--- config.mk ---
export PLATFORM = ihp-sg13g2
export DESIGN_NAME = mem_bus_sequencer
export DESIGN_NICKNAME = d
export VERILOG_FILES = /design/src/rtl/bus_pkg.sv /design/src/rtl/bus_wait_timer.sv /design/src/rtl/mem_bus_sequencer.sv
export SDC_FILE = /design/constraint.sdc
export NUM_CORES = 1
export LEC_CHECK = 0
export BUFFER_PORTS_ARGS = -buffer_cell sg13g2_buf_1
export CAP_MARGIN = 20
export CORE_AREA = 18 18 176 210
export CTS_CLUSTER_DIAMETER = 60
export CTS_CLUSTER_SIZE = 5
export DETAILED_ROUTE_END_ITERATION = 10
export DIE_AREA = 0 0 194 228
export PLACE_DENSITY = 0.66
export SLEW_MARGIN = 20
export SYNTH_ARGS = -nofsm -noshare
export SYNTH_HDL_FRONTEND = slang
export SYNTH_SLANG_ARGS = --single-unit
export TNS_END_PERCENT = 20
--- constraint.sdc ---
create_clock -name clk -period 2 [get_ports clk]
set_clock_uncertainty 0.15 [all_clocks]
set_input_delay 0.3 -clock clk [delete_from_list [all_inputs] [get_ports clk]]
set_output_delay 0.3 -clock clk [all_outputs]
set_load 0.01 [all_outputs]
--- src/rtl/bus_pkg.sv ---
// Shared types and constants for the CPU memory-port sequencer.
package bus_pkg;

    // Sequencer FSM states.
    typedef enum logic [1:0] {
        IDLE  = 2'd0,
        BUS   = 2'd1,
        DONE  = 2'd2,
        ERROR = 2'd3
    } seq_state_t;

    // Which requester owns the transfer in flight.
    typedef enum logic {
        GNT_IF = 1'b0,
        GNT_D  = 1'b1
    } grant_t;

    localparam int          DATA_W_DEFAULT   = 32;
    localparam int          MAX_WAIT_DEFAULT = 255;
    localparam logic [DATA_W_DEFAULT/8-1:0] BYTEEN_ALL = '1;

endpackage

--- src/rtl/bus_wait_timer.sv ---
// Saturating waitrequest counter with a timeout flag at MAX_WAIT.
module bus_wait_timer
    import bus_pkg::*;
#(
    parameter int MAX_WAIT = MAX_WAIT_DEFAULT
) (
    input  logic clk,
    input  logic rst,
    input  logic clear,
    input  logic inc,
    output logic timeout
);

    localparam int CNT_W = $clog2(MAX_WAIT + 1);

    logic [CNT_W-1:0] count;

    // Count stalled bus cycles; clear wins over increment, and the count parks at MAX_WAIT.
    always_ff @(posedge clk) begin
        // NOTE: state registers use non-blocking assignments so every flop samples pre-edge values.
        if (rst) begin
            count <= '0;
        end else if (clear) begin
            count <= '0;
        end else if (inc && (count != CNT_W'(MAX_WAIT))) begin
            count <= count + 1'b1;
        end
    end

    assign timeout = (count == CNT_W'(MAX_WAIT));

endmodule

--- src/rtl/mem_bus_sequencer.sv ---
// Arbitrates the single Avalon-MM port between fetch and load/store, one transfer at a time.
module mem_bus_sequencer
    import bus_pkg::*;
#(
    parameter int ADDR_W   = 32,
    parameter int DATA_W   = DATA_W_DEFAULT,
    parameter int MAX_WAIT = MAX_WAIT_DEFAULT
) (
    input  logic                clk,
    input  logic                rst,
    input  logic                if_req,
    input  logic [ADDR_W-1:0]   if_addr,
    output logic [DATA_W-1:0]   if_rdata,
    output logic                if_valid,
    input  logic                d_req,
    input  logic                d_we,
    input  logic [ADDR_W-1:0]   d_addr,
    input  logic [DATA_W-1:0]   d_wdata,
    input  logic [DATA_W/8-1:0] d_byteen,
    output logic [DATA_W-1:0]   d_rdata,
    output logic                d_valid,
    output logic [ADDR_W-1:0]   address,
    output logic                read,
    output logic                write,
    output logic [DATA_W/8-1:0] byteenable,
    output logic [DATA_W-1:0]   writedata,
    input  logic                waitrequest,
    input  logic [DATA_W-1:0]   readdata,
    output logic                stall,
    output logic                bus_error
);

    // Word-align mask: the bus always sees the low two address bits as zero.
    localparam logic [ADDR_W-1:0] WORD_MASK = ~ADDR_W'(3);

    seq_state_t state;
    grant_t     grant;
    logic       timeout;

    // The counter is held at zero outside BUS, so it always starts fresh on BUS entry.
    bus_wait_timer #(
        .MAX_WAIT (MAX_WAIT)
    ) u_wait_timer (
        .clk     (clk),
        .rst     (rst),
        .clear   (state != BUS),
        .inc     ((state == BUS) && waitrequest),
        .timeout (timeout)
    );

    // Sequencer FSM with registered bus strobes, lanes, read data and completion pulses.
    always_ff @(posedge clk) begin
        if (rst) begin
            state      <= IDLE;
            grant      <= GNT_IF;
            address    <= '0;
            read       <= 1'b0;
            write      <= 1'b0;
            byteenable <= '0;
            writedata  <= '0;
            if_rdata   <= '0;
            d_rdata    <= '0;
            if_valid   <= 1'b0;
            d_valid    <= 1'b0;
            bus_error  <= 1'b0;
        end else begin
            // Completion pulses default low so they last exactly one cycle.
            if_valid <= 1'b0;
            d_valid  <= 1'b0;
            case (state)
                IDLE: begin
                    if (d_req) begin
                        grant      <= GNT_D;
                        address    <= d_addr & WORD_MASK;
                        read       <= ~d_we;
                        write      <= d_we;
                        byteenable <= d_byteen;
                        writedata  <= d_wdata;
                        state      <= BUS;
                    end else if (if_req) begin
                        grant      <= GNT_IF;
                        address    <= if_addr & WORD_MASK;
                        read       <= 1'b1;
                        write      <= 1'b0;
                        byteenable <= '1;
                        state      <= BUS;
                    end
                end
                BUS: begin
                    // Timeout takes precedence over a completion in the same cycle.
                    if (waitrequest && timeout) begin
                        read      <= 1'b0;
                        write     <= 1'b0;
                        bus_error <= 1'b1;
                        state     <= ERROR;
                    end else if (!waitrequest) begin
                        read  <= 1'b0;
                        write <= 1'b0;
                        if (grant == GNT_D) begin
                            d_valid <= 1'b1;
                            if (read) begin
                                d_rdata <= readdata;
                            end
                        end else begin
                            if_valid <= 1'b1;
                            if_rdata <= readdata;
                        end
                        state <= DONE;
                    end
                end
                DONE: begin
                    state <= IDLE;
                end
                ERROR: begin
                    state <= ERROR;
                end
                default: begin
                    state <= IDLE;
                end
            endcase
        end
    end

    // Freeze the PC unit while a request is outstanding or after a bus timeout.
    assign stall = ~rst & ((state == ERROR) | ((if_req | d_req) & ~(if_valid | d_valid)));

endmodule

Word-level counts from Yosys, hierarchy flattened

Cells that the tools add are included.

Add/subtract/negate cells: 1
Equality and inequality tests: 8
Mux-type cells: 20
Bitwise operators: 12
Reduce and logical (&&, ||, !) cells: 15

Operators by type and width:

| kind                  | number |
|---|---|
| $mux W32              | 2 |
| $mux W1               | 9 |
| $add A8 B1 Y8 const B | 1 |
| $eq A8 B8 Y1 const B  | 1 |
| $mux W2               | 4 |
| $mux W4               | 2 |
| $ne A8 B8 Y1 const B  | 1 |
| $pmux W2 S4           | 1 |
| $reduce_and A2 Y1     | 4 |
| $not A1 Y1            | 7 |
| $reduce_and A5 Y1     | 1 |
| $eq A2 B2 Y1 const B  | 2 |
| $pmux W1 S2           | 2 |
| $reduce_and A4 Y1     | 1 |
| $reduce_bool A2 Y1    | 2 |
| $reduce_or A4 Y1      | 1 |
| $logic_and A1 B1 Y1   | 3 |
| $ne A3 B2 Y1 const B  | 1 |
| $ne A3 B3 Y1 const B  | 1 |
| $or A1 B1 Y1          | 3 |
| $reduce_and A3 Y1     | 1 |
| $and A1 B1 Y1         | 2 |
| $eq A2 B1 Y1 const B  | 1 |
| $logic_not A2 Y1      | 1 |
| other kinds (2)       | 2 |

Register bits: 148
Bits of input ports: 138
Output and inout bits: 138

Longest topological paths before layout

Gate-level depths: netlist of run 1.

Word-level depth: 5
Gate-level depth with buffers: 7
Gate-level depth less buffers: 4

Modules after synthesis

From an unflattened synthesis of run 1, not the netlist that was laid out.

Cell total of the unflattened synthesis: 680
Area, all modules: 13043.6 µm²

Modules (own cells, without submodules):

| module            | instances | cells an instance | area an instance (µm²) |
|---|---|---|---|
| mem_bus_sequencer | 1         | 632               | 12247.1 |
| bus_wait_timer    | 1         | 48                | 796.5 |

Worst setup path after synthesis of run 1

No wires, ideal clock.

Path kind: input-to-output
Start: in rst
End: out stall
Arrival: 0.787 ns
Required time: 1.550 ns
Slack: 0.763 ns
Stages on the path: 4
Buffers on the path: 3
Cells stage by stage: buf_1 -> buf_1 -> buf_1 -> nor2_1

Word-level cells in the longest chain between the ends: 2

RTL lines:

| element         | RTL line                 | source |
|---|---|---|
| start, declared | mem_bus_sequencer.sv:10  | `input logic rst,` |
| $not A1 Y1      | mem_bus_sequencer.sv:125 | `assign stall = ~rst & ((state == ERROR) \| ((if_req \| d_req) & ~(if_valid \| d_valid)));` |
| $and A1 B1 Y1   | mem_bus_sequencer.sv:125 |  |
| end, declared   | mem_bus_sequencer.sv:29  | `output logic stall,` |

No other way between the ends.

Final worst setup path of run 1

Start: reg state[0]
End: reg address[7]

Word-level cells in the longest chain between the ends: 2

RTL lines:

| element                     | RTL line                | source |
|---|---|---|
| start, declared             | mem_bus_sequencer.sv:36 | `seq_state_t state;` |
| start signal, assigned      | mem_bus_sequencer.sv:54 | `state <= IDLE;` |
| start signal, assigned      | mem_bus_sequencer.sv:79 | `state <= BUS;` |
| start signal, assigned      | mem_bus_sequencer.sv:86 | `state <= BUS;` |
| $logic_not A2 Y1            | mem_bus_sequencer.sv:70 | `case (state)` |
| $reduce_and A2 Y1 (no line) | --                      |  |
| end signal, assigned        | mem_bus_sequencer.sv:74 | `address <= d_addr & WORD_MASK;` |
| end signal, assigned        | mem_bus_sequencer.sv:82 | `address <= if_addr & WORD_MASK;` |
| end, declared               | mem_bus_sequencer.sv:22 | `output logic [ADDR_W-1:0] address,` |

No other way between the ends.
A chain may end at the register's enable or synchronous reset.

==> impl_results.md, run 1 <==
* Post-synth top area share at 57.9%
* Post-CTS sizing at 0
* Avg Cell Area, Syn at 17.7 um2
* Placed insts at 1132
* Post-DR vias/cell at 5.01
* Initial antenna violation count at 0
* Status: complete, but fails checks
* Setup crit end kind: flop
* Min-delay worst type: in -> reg
* Top post-synthesis cells by area: dfrbpq_1, nand2_1, a21oi_1, nor2_1, mux2_1
* Power density over the cells at 461 nW/um2
* Clock sinks at 146
* Sequential share of the synthesized area at 57.9%
* Largest net degree at the start of global routing at 17
* Tap Count at 0
* Worst R2R Path Depth at 5
* Final ANT Viol Nets at 0
* Worst-Margin Slew at 0.374 ns
* Drt first pass iters at 4
* Grt ovf at 0
* CTS max path bufs at 3
* First-pass GRT wire length at 45900 um
* Final core utilization at 60.8%
* Simple-Gate Fraction of Synth Area at 22.6%
* Ant diodes at 0
* Max-fanout violation count at 1
* Site row count at 50
* Critical Path AT at 1.54 ns
* Final Slew Violations at 0
* Startpoint class of the critical path: flop
* H-tree levels at 5
* Post-CTS Setup Repair Bufs at 0
* Synthesized flop and latch total at 146
* Post-synthesis compound-gate area fraction at 10.1%
* Post-Syn Area at 12400 um2
* P_leak at 849 nW
* Num CTS Buffers at 49
* Gpl congestion at 0.555
* # setup viols final at 0
* Critical path class: reg -> reg
* Post-synthesis cell count at 698
* # hold bufs at CTS at 68
* DRC Markers at 0
* Yosys warns at 1
* Xor/xnor cell area share of the yosys netlist at 0.117%
* Die width at 194 um
* Tot Pwr at 8.35 mW
* Cell variety after synth at 32
* Layout Nets at 1389
* Hpwl dp at 23500 um
* Initial Utilization at 41.5%
* Mux share of post-synthesis cell area at 4.40%
* R2R Path Start: state[0]$_SDFFE_PP0P_
* PortBufs at 269
* Critical Path Source: state[0]$_SDFFE_PP0P_
* Most common cell after layout, fill and taps aside: buf_1
* Rel. slew slack at 85.1%
* Layout area overhead at 46.5%
* Worst-skew pair later-pin latency at 0.37 ns
* Tmin final at 1.47 ns
* Cell taking the most area after synthesis: dfrbpq_1
* Share of cells above drive strength 1 at 9.66%
* Die ar. at 44200 um2
* Core Area at 29800 um2
* Drt wl/cell at 24.0 um
* Crit path capture: address[7]$_SDFFE_PP0P_
* Chip height at 228 um
* Fmax at 0.680 GHz
* DR iter-0 viols at 288
* Max-cap viol count at 0
* Final period util at 73.6%
* CTS root buffer: buf_8
* Post-route insts no fill at 1263
* RSZ-0062 raised after global routing: no
* Largest family of logic cells by synthesized area: simple AND/OR/NAND/NOR gates
* Final hold vios at 0
* Clock-pin slew on the worst setup and hold paths at 0.03 ns
* Filler Cell Count at 1524
* Most frequent cells in the layout: buf_1, dfrbpq_1, tiehi
* Final wirelength at 30300 um
* IR Drop Worst-Case VDD at 0.00642 V
* Reg2Reg Setup Slack at 0.53 ns
* Vias in the first global route at 6662
* Data required time of the critical path at 2.07 ns
* Via count at 6322
* Gr usage total at 9.07%
* FF-to-FF End: address[7]$_SDFFE_PP0P_
* Failing checks: fanout limit
* Max Fanout on Critical Path at 8
* Final TNS setup at 0 ns
* I/O pin count at 276
* CTS tree: built
## critical path, stage by stage, from the launching register on
cell,delay (ns)
dfrbpq_1,0.23
nor2_1,0.15
nor2b_1,0.37
buf_1,0.24
nor2_1,0.06
nor3_1,0.12
## power by group
| part | switching, mW | internal [mW] |
|---|---|---|
| Combinational | 0.385 | 0.318 |
| Sequential | 0.0554 | 4.16 |
| Clock | 1.03 | 2.39 |
## stage by stage
| step | instance area [um2] | worst slack (ns) | hold WS [ns] |
|---|---|---|---|
| floorplan | 13400 | 0.763 | 0.120 |
| global placement | 15400 | 0.408 | 0.129 |
| detailed placement | 15400 | 0.377 | 0.135 |
| CTS | 18100 | 0.519 | 0.00375 |
| global route | 18100 | 0.404 | 0.00974 |
| finish | 18100 | 0.529 | 0.0237 |
## metal layers
metal / track usage, % / wire [um] / share of wire, %
Metal2: 22.7 / 16200 / 54
Metal3: 14.1 / 13300 / 44
Metal4: 0.327 / 776 / 2.6
Metal5: 0 / 0 / 0
## how the worst min path moves through the flow
stage	from	end	slack [ns]	depth (start not counted)
after detailed placement	writedata[1]$_SDFFE_PP0P_	writedata[1]$_SDFFE_PP0P_	0.13	2
after global placement	bus_error$_SDFFE_PP0P_	bus_error$_SDFFE_PP0P_	0.13	2
after global routing	waitrequest	d_valid$_SDFF_PP0_	0.01	2
final	waitrequest	d_valid$_SDFF_PP0_	0.02	2
after CTS	waitrequest	d_valid$_SDFF_PP0_	0.004	2
after floorplan	u_wait_timer.count[5]$_SDFFE_PP0P_	u_wait_timer.count[5]$_SDFFE_PP0P_	0.12	2
## layout make-up
class	instances	area [um2]	share of cell area, %
Tie cell	148	1070	5.93
Clock inverter	14	76.2	0.421
Multi-Input combinational cell	488	4590	25.4
Sequential cell	146	7150	39.5
Timing Repair Buffer	413	3670	20.3
Inverter	5	27.2	0.150
Clock buffer	49	1500	8.31
## cells in the mapped netlist (all sizes together)
master / n
nand4: 1
nor2: 77
nand2: 167
nand2b: 35
nand3b: 3
buf: 57
xnor2: 1
a22oi: 1
nor3: 41
nor4: 2
dfrbpq: 146
a21oi: 110
mux2: 30
nor2b: 5
tielo: 1
o21ai: 8
or4: 1
tiehi: 1
nand3: 2
and4: 2
inv: 5
or2: 1
and2: 1
## cell families (layout without fill, tap and decap cells)
family | after synthesis | after routing
simple gates | 338 | 338
flops | 146 | 146
compound gates | 119 | 119
buf+inv | 62 | 481
mux | 30 | 30
other cells | 2 | 148
xor+xnor | 1 | 1
## sequential cells by signal, indices dropped and copies added, names as in the netlist, 2 cells and up
register	flops
byteenable	4
u_wait_timer.count	8
d_rdata	32
state	2
writedata	32
address	30
if_rdata	32
Power figures use the tool's default switching activity.
==> inputs of run 2 (changes only) <==
--- a/config.mk
+++ b/config.mk
@@ -12,7 +12,7 @@
 export CTS_CLUSTER_SIZE = 5
 export DETAILED_ROUTE_END_ITERATION = 10
 export DIE_AREA = 0 0 194 228
-export PLACE_DENSITY = 0.66
+export PLACE_DENSITY = 0.69
 export SLEW_MARGIN = 20
 export SYNTH_ARGS = -nofsm -noshare
 export SYNTH_HDL_FRONTEND = slang
==> constraint.sdc (replaced) <==
create_clock -name clk -period 1.3 [get_ports clk]
set_clock_uncertainty 0.15 [all_clocks]
set_input_delay 0.195 -clock clk [delete_from_list [all_inputs] [get_ports clk]]
set_output_delay 0.195 -clock clk [all_outputs]
set_load 0.01 [all_outputs]
==> run 2 against run 1 <==
  * The flow still finishes with violations (fanout limit)
  * Via count grew 7.7%
  * Core utilization increased by 4.4 points
  * Power increased by 57%
==> impl_results.md, run 2 (synthesis results as in run 1) <==
* CTS root buffer: buf_8 (unchanged)
* IR Drop Worst-Case VDD at 0.0198 V (was 0.00642 V)
* Final Slew Violations at 0 (unchanged)
* Tap Count at 0 (unchanged)
* Final wirelength at 34200 um (was 30300 um)
* Initial Utilization at 41.5% (unchanged)
* Final hold vios at 0 (unchanged)
* Max Fanout on Critical Path at 7 (was 8)
* Max-fanout violation count at 1 (unchanged)
* PortBufs at 269 (unchanged)
* Startpoint class of the critical path: input pin (was flop)
* Hold Path Cell Cnt at 5 (was 2)
* R2R Path Start: state[1]$_SDFFE_PP0P_ (was state[0]$_SDFFE_PP0P_)
* Layout Nets at 1465 (was 1389)
* Int Pwr at 10.7 mW (was 6.87 mW)
* DRC Markers at 0 (unchanged)
* Min-delay worst type: in -> reg (unchanged)
* FF-to-FF End: if_rdata[21]$_SDFFE_PP0P_ (was address[7]$_SDFFE_PP0P_)
* Clock power share at 40.3% (was 41.0%)
* Drt wl/cell at 25.5 um (was 24.0 um)
* H-tree levels at 5 (unchanged)
* Rel. slew slack at 89.5% (was 85.1%)
* Gr usage total at 10.1% (was 9.07%)
* DR iter-0 viols at 345 (was 288)
* Post-Layout Inst Area at 19400 um2 (was 18100 um2)
* FF/Latch Area at 7160 um2 (was 7150 um2)
* Final ANT Viol Nets at 0 (unchanged)
* Failing checks: fanout limit (unchanged)
* Power density over the cells at 674 nW/um2 (was 461 nW/um2)
* Layout area overhead at 57.2% (was 46.5%)
* Final period util at 99.8%
* RSZ-0062 raised after global routing: yes (was no)
* Clock sinks at 146 (unchanged)
* Switching Fraction at 17.9% (was 17.7%)
* Hold Path Sink: read$_SDFFE_PP0P_ (was d_valid$_SDFF_PP0_)
* Die ar. at 44200 um2 (unchanged)
* # setup viols final at 0 (unchanged)
* First-pass GRT wire length at 51100 um (was 45900 um)
* Fmax at 0.771 GHz
* CTS tree: built (unchanged)
* Critical path class: in -> reg (was reg -> reg)
* Worst-Margin Slew at 0.264 ns (was 0.374 ns)
* Reg2Reg Setup Slack at 0.05 ns (was 0.53 ns)
* Flop pwr share at 49.6% (was 50.5%)
* Initial antenna violation count at 0 (unchanged)
* Final worst setup slack at 0.00272 ns (was 0.529 ns)
* Most frequent cells in the layout: buf_1, tiehi, dfrbpq_1 (was buf_1, dfrbpq_1, tiehi)
* Hpwl dp at 23600 um (was 23500 um)
* Largest net degree at the start of global routing at 17 (unchanged)
* P_leak at 795 nW (was 849 nW)
* Leading registers by flop count: d_rdata (32), if_rdata (32), writedata (32) (unchanged)
* Grt ovf at 0 (unchanged)
* Chip height at 228 um (unchanged)
* I/O pin count at 276 (unchanged)
* Tmin final at 1.30 ns
* Share of cells above drive strength 1 at 11.9% (was 9.66%)
* Ant diodes at 0 (unchanged)
* Clock-pin slew on the worst setup and hold paths at 0.03 ns (about the same)
* Filler Cell Count at 1434 (was 1524)
* Gpl congestion at 0.553 (was 0.555)
* Status: complete, but fails checks (unchanged)
* Max-cap viol count at 0 (unchanged)
* Most common cell after layout, fill and taps aside: buf_1 (unchanged)
* Data required time of the critical path at 1.38 ns (was 2.07 ns)
* Worst-skew pair later-pin latency at 0.37 ns (about the same)
* Via count at 6807 (was 6322)
* Worst R2R Path Depth at 7 (was 5)
* Footprint of the multi-input gates at 4610 um2 (was 4590 um2)
* Vias in the first global route at 7120 (was 6662)
* HP Start: if_req (was waitrequest)
* Setup crit end kind: flop (unchanged)
* Switching power at 2.34 mW (was 1.48 mW)
* Drt first pass iters at 4 (unchanged)
* Logic pwr share at 10.1% (was 8.4%)
* Num CTS Buffers at 49 (unchanged)
* Post-DR vias/cell at 5.08 (was 5.01)
* Site row count at 50 (unchanged)
* Placed inst area at 15600 um2 (was 15400 um2)
* Core Area at 29800 um2 (unchanged)
* Critical Path AT at 1.38 ns (was 1.54 ns)
* CTS max path bufs at 3 (unchanged)
* Dpl ws at 0.00211 ns (was 0.377 ns)
* Die width at 194 um (unchanged)
run 2: changes by cell type in the layout (fill, tap and decap cells not counted), moves of 4 or more:
cell,before,now
buf_8,36,40
buf_1,336,316
buf_2,6,24
buf_4,0,10
dlygate4sd3_1,68,132
run 2: power groups by stage:
| stage | clock network (mW) | logic, mW | registers, mW |
|---|---|---|---|
| 6_report | 5.27 | 1.32 | 6.50 |
| 5_1_grt | 5.55 | 1.44 | 6.51 |
| 4_1_cts | 5.33 | 1.26 | 6.49 |
| 3_5_place_dp | 0 | 0.983 | 6.54 |
| 3_3_place_gp | 0 | 0.973 | 6.53 |
| 2_1_floorplan | 0 | 0.514 | 6.57 |
run 2: timing repair:
action,in CTS,in global routing
pin swaps,0,1
gates resized for setup,3,13
setup buffers,0,3
hold endpoints to repair,134,0
hold buffers,132,0
setup endpoints to repair,11,99
run 2: metrics by stage:
| stage | hold slack, ns | total power, mW | utilization [%] | TNS (ns) | std cells |
|---|---|---|---|---|---|
| finish | 0.0994 | 13.1 | 65.3 | 0 | 1339 |
| floorplan | 0.120 | 7.09 | - | 0 | 844 |
| CTS | 0.0601 | 13.1 | 65.0 | 0 | 1337 |
| global route | 0.0818 | 13.5 | 65.3 | -0.245 | 1339 |
| global placement | 0.128 | 7.50 | 52.5 | 0 | 1142 |
| detailed placement | 0.136 | 7.52 | 52.5 | 0 | 1142 |
run 2: worst max-delay path by stage:
stage          slack [ns]                                 end  depth (start not counted)                   from
2_1_floorplan        0.07            d_rdata[10]$_SDFFE_PP0P_                          6  state[1]$_SDFFE_PP0P_
3_3_place_gp         0.02             d_rdata[6]$_SDFFE_PP0P_                          5  state[1]$_SDFFE_PP0P_
3_5_place_dp        0.002             d_rdata[5]$_SDFFE_PP0P_                          5  state[1]$_SDFFE_PP0P_
4_1_cts            0.0003                               stall                          5                    rst
5_1_grt             -0.03  u_wait_timer.count[3]$_SDFFE_PP0P_                          6            waitrequest
6_report            0.003           if_rdata[21]$_SDFFE_PP0P_                          9            waitrequest
run 2: cell type report:
type	count	area share, %
inverter	5	0.140
clock buffer	49	7.74
timing repair buffer	489	25.6
clock inverter	14	0.392
multi-input combinational	488	23.7
tie	148	5.53
sequential	146	36.8
run 2: worst max-delay path: stages:
cell,delay [ns]
dlygate4sd3_1,0.38
buf_1,0.11
buf_1,0.11
nor3_2,0.12
buf_8,0.12
buf_8,0.08
buf_1,0.09
nand2_1,0.08
a21oi_1,0.09
run 2: routing by layer:
layer | track usage (%) | vias up | wire (um)
Metal1 | - | 3537 | -
Metal5 | 0 | - | 0
Metal2 | 26.1 | 3124 | 18500
Metal4 | 0.445 | 0 | 1170
Metal3 | 15.1 | 146 | 14500
==> inputs of run 3 (changes only) <==
--- a/config.mk
+++ b/config.mk
@@ -7,12 +7,14 @@
 export LEC_CHECK = 0
 export BUFFER_PORTS_ARGS = -buffer_cell sg13g2_buf_1
 export CAP_MARGIN = 20
-export CORE_AREA = 18 18 176 210
+export CELL_PAD_IN_SITES_DETAIL_PLACEMENT = 1
+export CELL_PAD_IN_SITES_GLOBAL_PLACEMENT = 1
+export CORE_AREA = 18 18 189 225
 export CTS_CLUSTER_DIAMETER = 60
 export CTS_CLUSTER_SIZE = 5
 export DETAILED_ROUTE_END_ITERATION = 10
-export DIE_AREA = 0 0 194 228
-export PLACE_DENSITY = 0.69
+export DIE_AREA = 0 0 207 243
+export PLACE_DENSITY = 0.75
 export SLEW_MARGIN = 20
 export SYNTH_ARGS = -nofsm -noshare
 export SYNTH_HDL_FRONTEND = slang
==> run 3 against run 2 <==
  * The run still ends with fanout limit unresolved
  * Via count up 4.0%
  * Power up 1.3%
  * Sequential share of layout area down 0.33 points
  * Critical path depth down 1
  * Design area up 0.88%
  * Clock power up 2%
  * Fmax up 1.2%
  * First-iteration DRC count up 17%
  * Die area up 14%
  * Cell count down 0.15%
  * Setup slack better by 0.015 ns
==> impl_results.md, run 3 (synthesis results as in run 1) <==
* Vias in the first global route at 7396 (was 7120)
* CTS root buffer: buf_8 (unchanged)
* Switching power at 2.48 mW (was 2.34 mW)
* CTS tree: built (unchanged)
* Final Slew Violations at 0 (unchanged)
* Most common cell after layout, fill and taps aside: buf_1 (unchanged)
* Most frequent cells in the layout: buf_1, tiehi, dfrbpq_1 (unchanged)
* Final wirelength at 39700 um (was 34200 um)
* Setup crit end kind: flop (unchanged)
* Initial Utilization at 35.5% (was 41.5%)
* Critical path class: in -> reg (unchanged)
* Ant diodes at 0 (unchanged)
* Num CTS Buffers at 49 (unchanged)
* Switching Fraction at 18.7% (was 17.9%)
* Largest net degree at the start of global routing at 17 (unchanged)
* Final ANT Viol Nets at 0 (unchanged)
* Power density over the cells at 677 nW/um2 (was 674 nW/um2)
* Startpoint class of the critical path: input pin (unchanged)
* Tmin final at 1.28 ns (was 1.30 ns)
* # setup viols final at 0 (unchanged)
* CTS max path bufs at 3 (unchanged)
* Post-DR vias/cell at 5.29 (was 5.08)
* First-pass GRT wire length at 58400 um (was 51100 um)
* Most used cell along the critical path: buf_1 (unchanged)
* CP max stage delay at 0.36 ns (was 0.38 ns)
* Gr usage total at 10.4% (was 10.1%)
* Failing checks: fanout limit (unchanged)
* Data required time of the critical path at 1.39 ns (was 1.38 ns)
* Final core utilization at 56.3% (was 65.3%)
* Int Pwr at 10.8 mW (was 10.7 mW)
* Drt first pass iters at 5 (was 4)
* Die width at 207 um (was 194 um)
* Worst-Margin Slew at 0.272 ns (was 0.264 ns)
* Min-delay worst type: in -> reg (unchanged)
* Fmax at 0.780 GHz (was 0.771 GHz)
* Initial antenna violation count at 0 (unchanged)
* Max-fanout violation count at 1 (unchanged)
* Layout Nets at 1463 (was 1465)
* DR iter-0 viols at 404 (was 345)
* Filler Cell Count at 2347 (was 1434)
* Slowest CP cell: dlygate4sd3_1 (unchanged)
* Placed inst area at 15700 um2 (was 15600 um2)
* Share of cells above drive strength 1 at 12.8% (was 11.9%)
* Chip height at 243 um (was 228 um)
* Crit path max-delay family: buffers and inverters (unchanged)
* Leading registers by flop count: d_rdata (32), if_rdata (32), writedata (32) (unchanged)
* Site row count at 54 (was 50)
* H-tree levels at 5 (unchanged)
* Post-Layout Inst Area at 19600 um2 (was 19400 um2)
* Critical-path cell list: dlygate4sd3_1 -> buf_1 -> buf_1 -> nor3_2 -> buf_8 -> buf_4 -> nand2b_1 -> a21oi_1 (was dlygate4sd3_1 -> buf_1 -> buf_1 -> nor3_2 -> buf_8 -> buf_8 -> buf_1 -> nand2_1 -> a21oi_1)
* Die ar. at 50300 um2 (was 44200 um2)
* Final hold vios at 0 (unchanged)
* IR Drop Worst-Case VDD at 0.0112 V (was 0.0198 V)
* Metal3 WL at 16000 um (was 14500 um)
* I/O pin count at 276 (unchanged)
* Clock-pin slew on the worst setup and hold paths at 0.03 ns (about the same)
* Flop pwr share at 49.0% (was 49.6%)
* Hpwl dp at 25800 um (was 23600 um)
* Grt ovf at 0 (unchanged)
* PortBufs at 269 (unchanged)
* Core Area at 34800 um2 (was 29800 um2)
* RSZ-0062 raised after global routing: yes (unchanged)
* DRC Markers at 0 (unchanged)
* Critical Path AT at 1.37 ns (was 1.38 ns)
* Rel. slew slack at 89.1% (was 89.5%)
* Drt wl/cell at 29.7 um (was 25.5 um)
* Top Metal Used: Metal5 (was Metal4)
* Tot Pwr at 13.3 mW (was 13.1 mW)
* Tap Count at 0 (unchanged)
* Gpl congestion at 0.548 (was 0.553)
* Worst path bufs/invs at 5 (was 6)
* Clock power share at 40.4% (was 40.3%)
* Hold_ws at 0.0362 ns (was 0.0994 ns)
* Final period util at 98.6% (was 99.8%)
* Logic pwr share at 10.6% (was 10.1%)
* Status: complete, but fails checks (unchanged)
* P_leak at 953 nW (was 795 nW)
* Routed Metal4 length at 1670 um (was 1170 um)
* Wl on Metal2 at 22000 um (was 18500 um)
* Via count at 7077 (was 6807)
* Max Fanout on Critical Path at 8 (was 7)
* Worst-skew pair later-pin latency at 0.37 ns (about the same)
* Layout area overhead at 58.6% (was 57.2%)
* Clock sinks at 146 (unchanged)
* Max-cap viol count at 0 (unchanged)
[run 3: path summary, 6_finish.rpt]
| kind | slack, ns | depth (start not counted) | end | start |
|---|---|---|---|---|
| hold reg to reg | 0.14 | 2 | bus_error$_SDFFE_PP0P_ | bus_error$_SDFFE_PP0P_ |
| setup reg to reg | 0.04 | 6 | if_rdata[6]$_SDFFE_PP0P_ | state[1]$_SDFFE_PP0P_ |
| setup / recovery | 0.02 | 8 | if_rdata[6]$_SDFFE_PP0P_ | waitrequest |
| hold / removal | 0.04 | 4 | address[21]$_SDFFE_PP0P_ | rst |
[run 3: worst register-to-register path, stage by stage, from the launching register on]
cell and delay, ns:
dfrbpq_2 0.20, nand2b_2 0.16, nor3_2 0.19, buf_8 0.13, buf_4 0.11, nand2b_1 0.09, a21oi_1 0.09
[run 3: final cells by class]
| type | count | area (um2) | area share [%] |
|---|---|---|---|
| multi-input cells | 488 | 4620 | 23.6 |
| clock inverters | 14 | 76.2 | 0.389 |
| clock buffers | 49 | 1500 | 7.68 |
| inverters | 5 | 27.2 | 0.139 |
| repair buffers | 487 | 5130 | 26.2 |
| tie cells | 148 | 1070 | 5.48 |
| flip-flops and latches | 146 | 7150 | 36.5 |
[run 3: per-stage QoR]
step,setup WS [ns],cells,setup TNS (ns)
floorplan,0.0662,844,0
global placement,0.0215,1139,0
detailed placement,-0.00771,1139,-0.0177
CTS,0.000545,1334,0
global route,-0.0587,1337,-0.693
finish,0.0179,1337,0
[run 3: power groups by stage]
stage / registers, mW / clock network, mW / logic, mW
after floorplan: 6.57 / 0 / 0.514
after global placement: 6.53 / 0 / 1.02
after detailed placement: 6.54 / 0 / 1.03
after CTS: 6.49 / 5.40 / 1.31
after global routing: 6.52 / 5.64 / 1.53
final: 6.50 / 5.35 / 1.40
[run 3: what timing repair did]
action / 4_1_cts / 5_1_grt
endpoints found under the hold margin: 134 / 0
resized for setup: 2 / 20
hold buffers: 133 / 0
pin swaps: 0 / 2
setup buffers: 0 / 3
endpoints found under the setup margin: 1 / 111
[run 3: per-layer routing]
| metal | vias up | GRT usage (%) |
|---|---|---|
| Metal5 | - | 0 |
| Metal4 | 4 | 0.695 |
| Metal3 | 201 | 14.5 |
| Metal2 | 3340 | 28.0 |
| Metal1 | 3532 | - |
